`src/rtl/draw_cmd_pkg.sv`:
```
// Shared definitions for the draw-command decoder: opcodes, header layout, FSM states.
package draw_cmd_pkg;

  localparam logic [7:0] OP_NOP      = 8'h00;
  localparam logic [7:0] OP_SETREG   = 8'h01;
  localparam logic [7:0] OP_DRAW     = 8'h02;
  localparam logic [7:0] OP_WAITIDLE = 8'h03;

  localparam int unsigned HDR_OP_MSB   = 31;
  localparam int unsigned HDR_OP_LSB   = 24;
  localparam int unsigned HDR_ADDR_MSB = 15;
  localparam int unsigned HDR_ADDR_LSB = 8;
  localparam int unsigned HDR_CNT_MSB  = 7;
  localparam int unsigned HDR_CNT_LSB  = 0;

  typedef enum logic [2:0] {
    StIdle,
    StHdrWait,
    StArgReq,
    StArgWait,
    StEngWait
  } dec_state_e;

  function automatic logic [7:0] hdr_op(input logic [31:0] w);
    return w[HDR_OP_MSB:HDR_OP_LSB];
  endfunction

  function automatic logic [7:0] hdr_addr(input logic [31:0] w);
    return w[HDR_ADDR_MSB:HDR_ADDR_LSB];
  endfunction

  function automatic logic [7:0] hdr_cnt(input logic [31:0] w);
    return w[HDR_CNT_MSB:HDR_CNT_LSB];
  endfunction

endpackage

```
`src/rtl/draw_cmd_decoder.sv`:
```
// Drains the draw-command FIFO one word at a time, turning headers and argument words
// into register-write strobes and draw-start pulses.
module draw_cmd_decoder #(
  parameter int unsigned REG_AW = 8
) (
  input  logic              CLK,
  input  logic              RST_X,
  input  logic              INIT,
  input  logic              DEC_EN,
  input  logic              EMPTY_DEC,
  input  logic [31:0]       OUTDATA,
  input  logic              DATAVALID,
  output logic              BUF_RD,
  output logic              REG_WE,
  output logic [REG_AW-1:0] REG_ADDR,
  output logic [31:0]       REG_WDATA,
  input  logic              DRAW_BUSY,
  output logic              DRAW_START,
  output logic              DEC_BUSY,
  output logic              ERR_CMD,
  output logic              ERR_RD
);
  import draw_cmd_pkg::*;

  dec_state_e        state_q, state_d;
  logic [REG_AW-1:0] addr_q, addr_d;
  logic [7:0]        cnt_q, cnt_d;
  logic              is_draw_q, is_draw_d;
  logic              reg_we_q, reg_we_d;
  logic [REG_AW-1:0] reg_addr_q, reg_addr_d;
  logic [31:0]       reg_wdata_q, reg_wdata_d;
  logic              draw_start_q, draw_start_d;
  logic              err_cmd_q, err_cmd_d;
  logic              err_rd_q, err_rd_d;
  logic              buf_rd;
  logic [7:0]        op;

  assign op = hdr_op(OUTDATA);

  always_comb begin
    state_d      = state_q;
    addr_d       = addr_q;
    cnt_d        = cnt_q;
    is_draw_d    = is_draw_q;
    reg_we_d     = 1'b0;
    reg_addr_d   = reg_addr_q;
    reg_wdata_d  = reg_wdata_q;
    draw_start_d = 1'b0;
    err_cmd_d    = err_cmd_q;
    err_rd_d     = err_rd_q;
    buf_rd       = 1'b0;

    case (state_q)
      StIdle: begin
        if (DEC_EN && !EMPTY_DEC) begin
          buf_rd  = 1'b1;
          state_d = StHdrWait;
        end
      end
      StHdrWait: begin
        if (!DATAVALID) begin
          err_rd_d = 1'b1;
          state_d  = StIdle;
        end else begin
          case (op)
            OP_NOP: state_d = StIdle;
            OP_SETREG: begin
              addr_d  = REG_AW'(hdr_addr(OUTDATA));
              cnt_d   = hdr_cnt(OUTDATA);
              state_d = (hdr_cnt(OUTDATA) != 8'd0) ? StArgReq : StIdle;
            end
            OP_DRAW, OP_WAITIDLE: begin
              is_draw_d = (op == OP_DRAW);
              // Engine already idle: finish now so DRAW_START lands the cycle after decode.
              if (!DRAW_BUSY) begin
                draw_start_d = (op == OP_DRAW);
                state_d      = StIdle;
              end else begin
                state_d = StEngWait;
              end
            end
            default: begin
              err_cmd_d = 1'b1;
              state_d   = StIdle;
            end
          endcase
        end
      end
      StArgReq: begin
        if (!EMPTY_DEC) begin
          buf_rd  = 1'b1;
          state_d = StArgWait;
        end
      end
      StArgWait: begin
        if (DATAVALID) begin
          reg_we_d    = 1'b1;
          reg_addr_d  = addr_q;
          reg_wdata_d = OUTDATA;
          addr_d      = addr_q + REG_AW'(1);
          cnt_d       = cnt_q - 8'd1;
          state_d     = (cnt_q > 8'd1) ? StArgReq : StIdle;
        end else begin
          err_rd_d = 1'b1;
          state_d  = StIdle;
        end
      end
      StEngWait: begin
        if (!DRAW_BUSY) begin
          draw_start_d = is_draw_q;
          state_d      = StIdle;
        end
      end
      default: state_d = StIdle;
    endcase

    // INIT overrides whatever the FSM decided this cycle, including a pending pop.
    if (INIT) begin
      state_d      = StIdle;
      addr_d       = '0;
      cnt_d        = 8'd0;
      is_draw_d    = 1'b0;
      reg_we_d     = 1'b0;
      reg_addr_d   = '0;
      reg_wdata_d  = 32'd0;
      draw_start_d = 1'b0;
      err_cmd_d    = 1'b0;
      err_rd_d     = 1'b0;
      buf_rd       = 1'b0;
    end
  end

  always_ff @(posedge CLK or negedge RST_X) begin
    if (!RST_X) begin
      state_q      <= StIdle;
      addr_q       <= '0;
      cnt_q        <= 8'd0;
      is_draw_q    <= 1'b0;
      reg_we_q     <= 1'b0;
      reg_addr_q   <= '0;
      reg_wdata_q  <= 32'd0;
      draw_start_q <= 1'b0;
      err_cmd_q    <= 1'b0;
      err_rd_q     <= 1'b0;
    end else begin
      state_q      <= state_d;
      addr_q       <= addr_d;
      cnt_q        <= cnt_d;
      is_draw_q    <= is_draw_d;
      reg_we_q     <= reg_we_d;
      reg_addr_q   <= reg_addr_d;
      reg_wdata_q  <= reg_wdata_d;
      draw_start_q <= draw_start_d;
      err_cmd_q    <= err_cmd_d;
      err_rd_q     <= err_rd_d;
    end
  end

  // The read strobe is combinational, so gate it with reset to keep every output low
  // while RST_X is held.
  assign BUF_RD     = buf_rd & RST_X;
  assign REG_WE     = reg_we_q;
  assign REG_ADDR   = reg_addr_q;
  assign REG_WDATA  = reg_wdata_q;
  assign DRAW_START = draw_start_q;
  assign DEC_BUSY   = (state_q != StIdle);
  assign ERR_CMD    = err_cmd_q;
  assign ERR_RD     = err_rd_q;

endmodule
```
`config.mk`:
```
export PLATFORM = asap7
export DESIGN_NAME = draw_cmd_decoder
export DESIGN_NICKNAME = d
export VERILOG_FILES = /design/src/rtl/draw_cmd_pkg.sv /design/src/rtl/draw_cmd_decoder.sv
export SDC_FILE = /design/constraint.sdc
export NUM_CORES = 1
export LEC_CHECK = 0
export ABC_AREA = 1
export BUFFER_PORTS_ARGS = -buffer_cell BUFx2_ASAP7_75t_R
export CAP_MARGIN = 20
export CORE_MARGIN = 1
export CORE_UTILIZATION = 37
export CORNER = TC
export DETAILED_ROUTE_END_ITERATION = 12
export SYNTH_ARGS = -nofsm -noshare
export SYNTH_HDL_FRONTEND = slang
export SYNTH_SLANG_ARGS = --single-unit
```
`constraint.sdc`:
```
# times in ps, capacitances in fF
create_clock -name CLK -period 350 [get_ports CLK]
set_clock_uncertainty 20 [all_clocks]
set_input_delay 35 -clock CLK [delete_from_list [all_inputs] [get_ports CLK]]
set_output_delay 35 -clock CLK [all_outputs]
set_load 10 [all_outputs]
```
# == Word level (Yosys, flattened, before mapping) ==
# Index checks and enable logic that the tools add are counted.
# totals
n_memories,0
romBits,0
ff_bits,64
ramBits,0
latch_bits,0
inputBits,39
# op_classes
n_reduce_logical,21
div,0
order_cmp,1
n_eq_ne,15
n_addsub,2
n_mul,0
shifts,0
bitwise,1
mux,51
# ops
operator,count
two-way mux 32 bit,3
two-way mux 8 bit,11
one-hot mux 8 bit (2 select lines),2
two-way mux 1 bit,22
two-way mux 3 bit,6
equality test 8 x 2 -> 1 bit (second input constant),2
!= test 3 bit (second input constant),5
one-hot mux 3 bit (5 select lines),1
nonzero test 2 bit,5
AND reduction 3 bit,3
adder 8 x 1 -> 8 bit (second input constant),1
equality test 8 x 1 -> 1 bit (second input constant),1
> comparator 8 x 1 -> 1 bit (second input constant),1
zero test 8 bit,1
nonzero test 8 bit,1
subtractor 8 x 1 -> 8 bit (second input constant),1
equality test 3 x 2 -> 1 bit (second input constant),2
two-way mux 2 bit,3
one-hot mux 3 bit (2 select lines),1
nonzero test 3 bit,2
one-hot mux 1 bit (2 select lines),2
AND reduction 2 bit,2
AND reduction 4 bit,1
OR reduction 2 bit,2
other kinds (10),10

# == Logic depth before layout (Yosys ltp) ==
# Gate-level depths: netlist (run 1).
# depth
word_depth,6
depth_mapped,9
depth_no_buf,8

# == Worst setup path after synthesis (run 1) ==
# No wires, ideal clock.
# synth_timing
path_kind,flip-flop to flip-flop
startpoint,register state_q[2]
endpoint,register addr_q[6]
n_path_buf,1
setup_slack_ps,65.5
t_arrival_ps,240.2
period_less_slack_ps,284.5
setup_time_ps,24.3
path_stages_with_launch,9
path_cell_list,DFFASRHQNx1 > NAND2x2 > NOR2x2 > AOI21x1 > NAND2x2 > INVx2 > BUFx6f > NAND2x1 > OAI21x1
# synth_between
elab_chain_cells,3
elab_cells_between_ends,9
# synth_rtl
item,line,rtl
from (decl),draw_cmd_decoder.sv:25,"dec_state_e state_q, state_d;"
from (signal assigned),draw_cmd_decoder.sv:135,state_q <= StIdle;
from (signal assigned),draw_cmd_decoder.sv:146,state_q <= state_d;
equality test 3 x 1 -> 1 bit or equality test 3 x 2 -> 1 bit (tied branches),draw_cmd_decoder.sv:53,case (state_q)
"!= test 3 x 2 -> 1 bit (no source line), or another cell as far along",n/a,
AND reduction 4 bit (no source line) or two-way mux 8 bit (tied branches),n/a,
to (signal assigned),draw_cmd_decoder.sv:147,addr_q <= addr_d;
to (decl),draw_cmd_decoder.sv:26,"logic [REG_AW-1:0] addr_q, addr_d;"
# Parallel ways exist; a longest one is shown, timed or not.
# A chain may end at the register's enable or synchronous reset.

# == Worst setup path after layout (run 1) ==
# layout_timing
startpoint,register state_q[1]
endpoint,output port BUF_RD
# layout_between
elab_chain_cells,4
elab_cells_between_ends,5
# layout_rtl
item,line,rtl
equality test 3 x 2 -> 1 bit or zero test 3 bit (tied branches),draw_cmd_decoder.sv:53,
one-hot mux 1 bit (2 select lines) *,draw_cmd_decoder.sv:53,
two-way mux 1 bit *,draw_cmd_decoder.sv:118,if (INIT) begin
bitwise AND 1 bit *,draw_cmd_decoder.sv:161,assign BUF_RD = buf_rd & RST_X;
to (decl),draw_cmd_decoder.sv:13,"output logic BUF_RD,"
# Mark *: on every way between the ends. The rest lies on a longest branch, timed or not.

==> impl_metrics.ini, run 1 <==
[synthesis]
ys_types = 27
synth_area_um2 = 48.83
synth_warnings = 1
synth_seq_cells = 64
syn_inst = 337
ys_seq_area_share_pct = 49.69
syn_area_per_cell_um2 = 0.1449

[hold_path]
min-delay-path-class = in -> async

[detailed_routing]
dr.pass1.iters = 2
vias = 3816
drc = 0
first_iter_violations = 56
wl_per_cell_um = 1.707
totalWireLength_mm = 1.108
vias_per_cell = 5.880
drtAntennaViolNets = 0

[global_route]
grt_pass1_wl_mm = 1.770
grt_max_degree = 65
overflow = 0
grt_pass1_vias = 3740
gr-usage-all-layers_pct = 7.786

[sta]
finalCritPeriodShare_pct = 95.79
setup_slack_ps = 14.74
tns_ps = 0
timing_hold_violations_final = 0
finalSetupViolCount = 0
tightestPinTransition_ps = 205.2
max_slew_margin_pct = 35.87
period_needed_ps = 335.3
fmax_mhz = 2983
rsz0062_at_grt = false
final_max_slew_viol_count = 0

[clocking]
path_clk_slew_ps = 21
cts_setup_buffers = 0
cts_resized = 0
cts_sinks = 64
cts_hold_buf = 72
cts_made_buffers = 9
htreeDepth = 3
clk_latency_ps = 63
cts_root_buf = BUFx4
clockBufferDepth = 2
cts_tree = done

[floorplanning]
die_y_um = 13.49
rows = 42
initial_core_util_pct = 37.61
dieArea_um2 = 181.9
ios = 85
coreArea_um2 = 129.8
die_w_um = 13.49

[power]
powerDensity_nw_per_um2 = 5711
power.total_w = 0.0003810
p_leak_nw = 45.89
vdd_ir_drop_max_mv = 1.788

[setup_path]
cp.required_ps = 295
endpoint = BUF_RD
path_class = reg -> out
start_kind = register
setup.worst_path.start = state_q[1]$_DFFE_PN0P_
critical_path.max_fanout = 5
r2r_slack_ps = 46
worstReg2RegEnd = addr_q[5]$_DFFE_PN0P_
reg2reg_from = state_q[2]$_DFFE_PN0P_
worstRegToRegCells = 7
critPathArrivalTime_ps = 280
endpoint_kind = output pin

[final_layout]
multi_input_area_um2 = 20.15
regArea_um2 = 24.26
drive_gt1_share_pct = 38.05
final_nets = 599
stdcell_area_um2 = 66.70
diodes = 0
fin_cells = 649
n_fill_cell = 716
syn_to_final_growth_pct = 36.61

[place]
pre_cts_ws_ps = 47.15
place_area_um2 = 59.34
dp_hpwl_um = 754.1
dp.cells = 558
port_buffers = 84
place_congestion = 0.5429

[outcome]
status = finished, final reports clean

[run]
max_cap_violations = 0
[logic make-up (layout without fill, tap and decap cells)]
kind of cell,after synthesis,count (layout),synth area share (%)
AO/OA/AOI/OAI,93,93,22.90
AND/OR/NAND/NOR,90,90,17.38
buffers and inverters,86,251,8.958
flip-flops,64,64,49.69
XOR/XNOR,3,3,0.9854
other,1,64,0.08958
[area by class of cell]
cell class | count | area share (%)
tie | 64 | 4.197
inverter | 72 | 4.809
timing repair buffer | 163 | 17.90
clock inverter | 1 | 0.1093
clock buffer | 15 | 2.732
sequential | 64 | 36.37
multi-input combinational | 186 | 30.21
tap | 84 | 3.672
[how the worst min path moves through the flow]
stage | to | from | slack, ps | cells after the start
floorplan | DRAW_START$_DFF_PN0_ | RST_X | -6 | 0
global placement | REG_WDATA[22]$_DFFE_PN0P_ | OUTDATA[22] | 38 | 2
detailed placement | REG_WDATA[19]$_DFFE_PN0P_ | OUTDATA[19] | 39 | 2
CTS | REG_WDATA[22]$_DFFE_PN0P_ | OUTDATA[22] | 0.6 | 4
global route | REG_WDATA[27]$_DFFE_PN0P_ | OUTDATA[27] | 0.3 | 4
finish | REG_WDATA[28]$_DFFE_PN0P_ | RST_X | 0.6 | 2
[registers in the layout, indices dropped and copies added, names as in the netlist]
name and flops:
REG_ADDR 8, REG_WDATA 32, cnt_q 8, addr_q 8, is_draw_q 1, state_q 3
ERR_RD 1, REG_WE 1, ERR_CMD 1, DRAW_START 1
[power breakdown]
part,internal (W),switching [W]
clock,0.0000954,0.0000767
sequential,0.000130,0.00000475
combinational,0.0000315,0.0000423
total,0.000257,0.000124
[placed cells by master (no fill, tap or decap)]
cell type | synthesis | final
AND2x2 | 10 | 10
AND3x1 | 5 | 5
AO21x1 | 6 | 6
AO22x1 | 40 | 40
AOI21x1 | 11 | 11
AOI22x1 | 1 | 1
BUFx10 | 0 | 2
BUFx2 | 12 | 161
BUFx3 | 0 | 4
BUFx4 | 0 | 9
BUFx8 | 0 | 2
DFFASRHQNx1 | 64 | 64
INVx1 | 69 | 69
INVx2 | 2 | 2
INVx3 | 1 | 2
NAND2x1 | 34 | 34
NAND2x2 | 2 | 2
NAND3x1 | 3 | 3
NOR2x1 | 17 | 17
NOR2x2 | 1 | 1
NOR3x1 | 2 | 2
OA21x2 | 9 | 9
OAI21x1 | 25 | 25
OAI22x1 | 1 | 1
OR2x2 | 8 | 8
OR3x1 | 4 | 4
OR4x1 | 3 | 3
OR5x1 | 1 | 1
TIEHIx1 | 1 | 64
XOR2x2 | 3 | 3
[critical path, cell delays in order, from the launching register on]
cell and delay (ps):
DFFASRHQNx1 82, INVx1 39, OA21x2 34, AND3x1 24, BUFx2 37
[cell usage after synthesis, drive strengths merged]
master     number  share of area (%)
AOI22           1               0.30
OAI22           1               0.30
DFFASRHQN      64                 50
NOR2           18                3.3
OR2             8                1.4
AO21            6                1.1
AO22           40                 11
INV            72                6.6
NAND3           3               0.99
AOI21          11                2.6
OR4             3               0.63
OA21            9                1.9
NAND2          36                6.7
XOR2            3               0.99
NOR3            2               0.66
TIEHI           1              0.090
BUF            14                2.4
OR3             4               0.72
OR5             1               0.24
OAI21          25                6.0
AND3            5               0.90
AND2           10                1.8
[through the flow]
stage | hold slack [ps] | util, %
finish | 0.6438 | 51.38
global route | 0.3482 | 51.38
CTS | 0.6158 | 51.21
detailed placement | 38.88 | 45.71
global placement | 38.47 | 45.71
floorplan | -6.163 | -
[routing by layer]
metal | up-vias | wire (µm) | global-route usage (%)
M1 | 1467 | - | -
M2 | 2086 | 426 | 16.66
M3 | 204 | 535 | 15.26
M4 | 59 | 92 | 2.870
M5 | 0 | 52 | 3.601
M6 | 0 | 0 | 0
M7 | - | 0 | 0
(Power assumes the default switching activity.)
==> run 2, diff against run 1 <==
--- a/config.mk
+++ b/config.mk
@@ -12,6 +12,7 @@
 export CORE_UTILIZATION = 37
 export CORNER = TC
 export DETAILED_ROUTE_END_ITERATION = 12
+export HOLD_SLACK_MARGIN = 5.0
 export SYNTH_ARGS = -nofsm -noshare
 export SYNTH_HDL_FRONTEND = slang
 export SYNTH_SLANG_ARGS = --single-unit
==> run 2 against run 1 <==
Net effect: clock-buffer cell count did not move; sequential share of layout area fell by 0.89 points; total power rose by 0.31%; combinational power rose by 2%; worst hold slack improved by 8.1 ps; design area rose by 2.5%; critical path type unchanged; largest cell class unchanged; highest routed layer unchanged.
==> impl_metrics.ini, run 2 (same netlist as run 1, synthesis figures left out) <==
[clocking]
cts_resized = 0
htreeDepth = 3
clk_latency_ps = 63
cts_made_buffers = 9
clockBufferDepth = 2
cts_sinks = 64
cts_setup_buffers = 0
cts_tree = done
cts_root_buf = BUFx4
cts_hold_buf = 93
path_clk_slew_ps = 21

[detailed_routing]
drtAntennaViolNets = 0
vias = 3911
wl_per_cell_um = 1.693
totalWireLength_mm = 1.138
dr_wl_m4_um = 94
vias_per_cell = 5.820
first_iter_violations = 81
wl_m2_um = 430
dr_wl_m3_um = 560
drc = 0
dr.pass1.iters = 2

[place]
port_buffers = 84
dp_hpwl_um = 754.1
place_congestion = 0.5429

[sta]
tightestPinTransition_ps = 207.9
period_needed_ps = 337.2
finalSetupViolCount = 0
max_slew_margin_pct = 35.04
fmax_mhz = 2966
finalCritPeriodShare_pct = 96.34
timing_hold_violations_final = 0
final_max_slew_viol_count = 0
rsz0062_at_grt = false
tns_ps = 0
hold_ws_ps = 8.736

[setup_path]
cp.required_ps = 295
start_kind = register
path_class = reg -> out
endpoint_kind = output pin
critical_path.max_fanout = 5
critPathArrivalTime_ps = 282

[floorplanning]
rows = 42
ios = 85
dieArea_um2 = 181.9
die_w_um = 13.49
coreArea_um2 = 129.8
die_y_um = 13.49
initial_core_util_pct = 37.61

[power]
powerDensity_nw_per_um2 = 5589
p_leak_nw = 48.57
vdd_ir_drop_max_mv = 1.783

[final_layout]
syn_to_final_growth_pct = 40.04
layout_common_cells = BUFx2, INVx1, DFFASRHQNx1, TIEHIx1, AO22x1
final_common_cell = BUFx2
final_nets = 622
drive_gt1_share_pct = 40.48
diodes = 0
largest_reg_flops = 32
fin_util_pct = 52.67

[run]
max_cap_violations = 0

[global_route]
grt_pass1_vias = 3860
overflow = 0
grt_max_degree = 65
grt_pass1_wl_mm = 1.831
gr-usage-all-layers_pct = 8.056

[outcome]
status = finished, final reports clean

[hold_path]
min-delay-path-class = in -> reg
==> run 2: final timing paths <==
path,from,endpoint,slack [ps],depth (start not counted)
max,state_q[1]$_DFFE_PN0P_,BUF_RD,13,4
min,OUTDATA[13],addr_q[5]$_DFFE_PN0P_,9,5
max reg2reg,state_q[2]$_DFFE_PN0P_,REG_WDATA[11]$_DFFE_PN0P_,34,5
min reg2reg,REG_WDATA[10]$_DFFE_PN0P_,REG_WDATA[10]$_DFFE_PN0P_,50,2
max in group asynchronous,RST_X,REG_WDATA[15]$_DFFE_PN0P_,238,3
min in group asynchronous,RST_X,REG_WDATA[28]$_DFFE_PN0P_,16,3
==> run 2: area by class of cell <==
class | count | area [µm²]
Fill cell | 714 | 61.44
Sequential cell | 64 | 24.26
Multi-Input combinational cell | 186 | 20.15
Timing Repair Buffer | 186 | 13.62
Inverter | 72 | 3.208
Tie cell | 64 | 2.799
Tap cell | 84 | 2.449
Clock buffer | 15 | 1.823
Clock inverter | 1 | 0.07290
==> run 2: power by group <==
| group | leakage (nW) | switching [W] | internal, W |
|---|---|---|---|
| sequential | 9.28 | 0.00000477 | 0.000130 |
| clock | 2.38 | 0.0000766 | 0.0000954 |
| combinational | 36.9 | 0.0000427 | 0.0000324 |
| total | 48.6 | 0.000124 | 0.000258 |
==> run 2: critical path: stages, from the launching register on <==
cell and delay, ps:
DFFASRHQNx1 82, INVx1 40, OA21x2 34, AND3x1 25, BUFx2 37
==> run 2: metrics by stage <==
stage	cell area [µm²]	power [W]	instances	worst slack (ps)
floorplan	51.58	0.0001811	400	65.53
global placement	59.34	0.0001985	558	50.21
detailed placement	59.34	0.0001990	558	47.15
CTS	68.02	0.0003846	667	11.53
global route	68.38	0.0003972	672	1.586
finish	68.38	0.0003821	672	12.80
==> run 2: layer usage <==
layer	vias to the layer above	global-route usage (%)	part of all wire, %
M6	0	0	0
M7	-	0	0
M3	204	16.23	49
M2	2135	16.92	38
M4	59	2.937	8.3
M5	0	3.509	4.6
M1	1513	-	-
==> run 3, diff against run 2 <==
--- a/config.mk
+++ b/config.mk
@@ -7,12 +7,12 @@
 export LEC_CHECK = 0
 export ABC_AREA = 1
 export BUFFER_PORTS_ARGS = -buffer_cell BUFx2_ASAP7_75t_R
-export CAP_MARGIN = 20
 export CORE_MARGIN = 1
-export CORE_UTILIZATION = 37
+export CORE_UTILIZATION = 55
 export CORNER = TC
 export DETAILED_ROUTE_END_ITERATION = 12
 export HOLD_SLACK_MARGIN = 5.0
+export PLACE_DENSITY = 0.82
 export SYNTH_ARGS = -nofsm -noshare
 export SYNTH_HDL_FRONTEND = slang
 export SYNTH_SLANG_ARGS = --single-unit
==> run 3 against run 2 <==
Net effect: the run now ends with negative hold slack unresolved; die area is 28% lower; largest power group unchanged; register-to-register slack worse by 7 ps; first-iteration DRC count is 22% higher; critical path type unchanged; clock power is 6% lower.
==> impl_metrics.ini, run 3 (same netlist as run 1, synthesis figures left out) <==
[outcome]
status = finished with violations
violations = negative hold slack

[final_layout]
syn_to_final_growth_pct = 40.70
largest_reg_flops = 32
diodes = 0
stdcell_area_um2 = 68.70
regArea_um2 = 24.26
final_common_cell = BUFx2
drive_gt1_share_pct = 41.76
n_fill_cell = 398
final_nets = 635
layout_common_cells = BUFx2, INVx1, DFFASRHQNx1, TIEHIx1, AO22x1
multi_input_area_um2 = 20.15

[floorplanning]
coreArea_um2 = 86.26
dieArea_um2 = 130.5
ios = 85
rows = 34
die_y_um = 11.42
initial_core_util_pct = 56.61
die_w_um = 11.42

[sta]
max_slew_margin_pct = 27.64
finalCritPeriodShare_pct = 96.99
period_needed_ps = 339.5
finalSetupViolCount = 0
tns_ps = 0
tightestPinTransition_ps = 231.6
final_max_slew_viol_count = 0
rsz0062_at_grt = false
fmax_mhz = 2946
hold_ws_ps = -1.986
timing_hold_violations_final = 2

[clocking]
path_clk_slew_ps = 36
cts_sinks = 64
cts_setup_buffers = 0
htreeDepth = 3
clk_latency_ps = 64
cts_tree = done
clockBufferDepth = 2
cts_root_buf = BUFx2
cts_resized = 0
cts_made_buffers = 9
cts_hold_buf = 110

[detailed_routing]
vias_per_cell = 6.223
drtAntennaViolNets = 0
dr.pass1.iters = 4
drc = 0
first_iter_violations = 99
wl_per_cell_um = 1.749
vias = 4163
totalWireLength_mm = 1.170

[power]
p_leak_nw = 50.24
powerDensity_nw_per_um2 = 5407
vdd_ir_drop_max_mv = 1.708

[global_route]
gr-usage-all-layers_pct = 11.13
grt_max_degree = 65
grt_pass1_vias = 4038
overflow = 0
grt_pass1_wl_mm = 1.904

[setup_path]
cp.required_ps = 295
critical_path.max_fanout = 5
path_class = reg -> out
start_kind = register
endpoint_kind = output pin
critPathArrivalTime_ps = 284

[place]
place_congestion = 0.5559
dp_hpwl_um = 708.9
place_area_um2 = 58.87
port_buffers = 84

[hold_path]
min-delay-path-class = in -> async

[run]
max_cap_violations = 0
run 3: changes by cell type in the layout (fill, tap and decap cells not counted), sizes merged:
cell  before  now
BUF      201  213
INV       73   74
run 3: final timing paths:
check | start | endpoint | slack [ps] | cells past startpoint
max in group asynchronous | RST_X | REG_WDATA[27]$_DFFE_PN0P_ | 240 | 3
worst min-delay path | RST_X | ERR_CMD$_DFFE_PN0P_ | -2 | 3
worst max register to register | state_q[2]$_DFFE_PN0P_ | REG_WDATA[17]$_DFFE_PN0P_ | 27 | 6
worst max-delay path | state_q[1]$_DFFE_PN0P_ | BUF_RD | 11 | 4
min in group CLK | DRAW_BUSY | DRAW_START$_DFF_PN0_ | 6 | 6
worst min register to register | REG_ADDR[4]$_DFFE_PN0P_ | REG_ADDR[4]$_DFFE_PN0P_ | 49 | 2
run 3: area by class of cell:
| cell class | instances | share of cell area, % |
|---|---|---|
| flip-flops and latches | 64 | 35.31 |
| well taps | 68 | 2.886 |
| multi-input cells | 186 | 29.33 |
| inverters | 72 | 4.669 |
| clock buffers | 14 | 2.250 |
| clock inverters | 2 | 0.2759 |
| repair buffers | 199 | 21.20 |
| tie cells | 64 | 4.075 |
run 3: power breakdown:
group | internal [W] | switching [W]
logic | 0.0000321 | 0.0000432
registers | 0.000129 | 0.00000491
clock network | 0.0000792 | 0.0000826
run 3: critical path: stages, from the launching register on:
cell and delay, ps:
DFFASRHQNx1 86, INVx1 38, OA21x2 33, AND3x1 25, BUFx2 38
run 3: stage by stage:
stage                     std cells  hold slack (ps)  total power [W]  worst slack (ps)  utilization (%)
final                           669           -1.986        0.0003715             10.54            79.65
after global routing            669            5.236        0.0003816             3.174            79.65
after CTS                       668            5.249        0.0003685             12.11            79.56
after detailed placement        542            38.47        0.0001980             46.40            68.26
after global placement          542            38.36        0.0001974             52.89            68.26
after floorplan                 400           -6.163        0.0001811             65.53                -
run 3: metal layers:
layer  track usage (%)  routed length (µm)
M6                   0                   0
M5               4.695                  61
M2               23.04                 367
M4               2.465                 116
M3               24.05                 624
M7                   0                   0
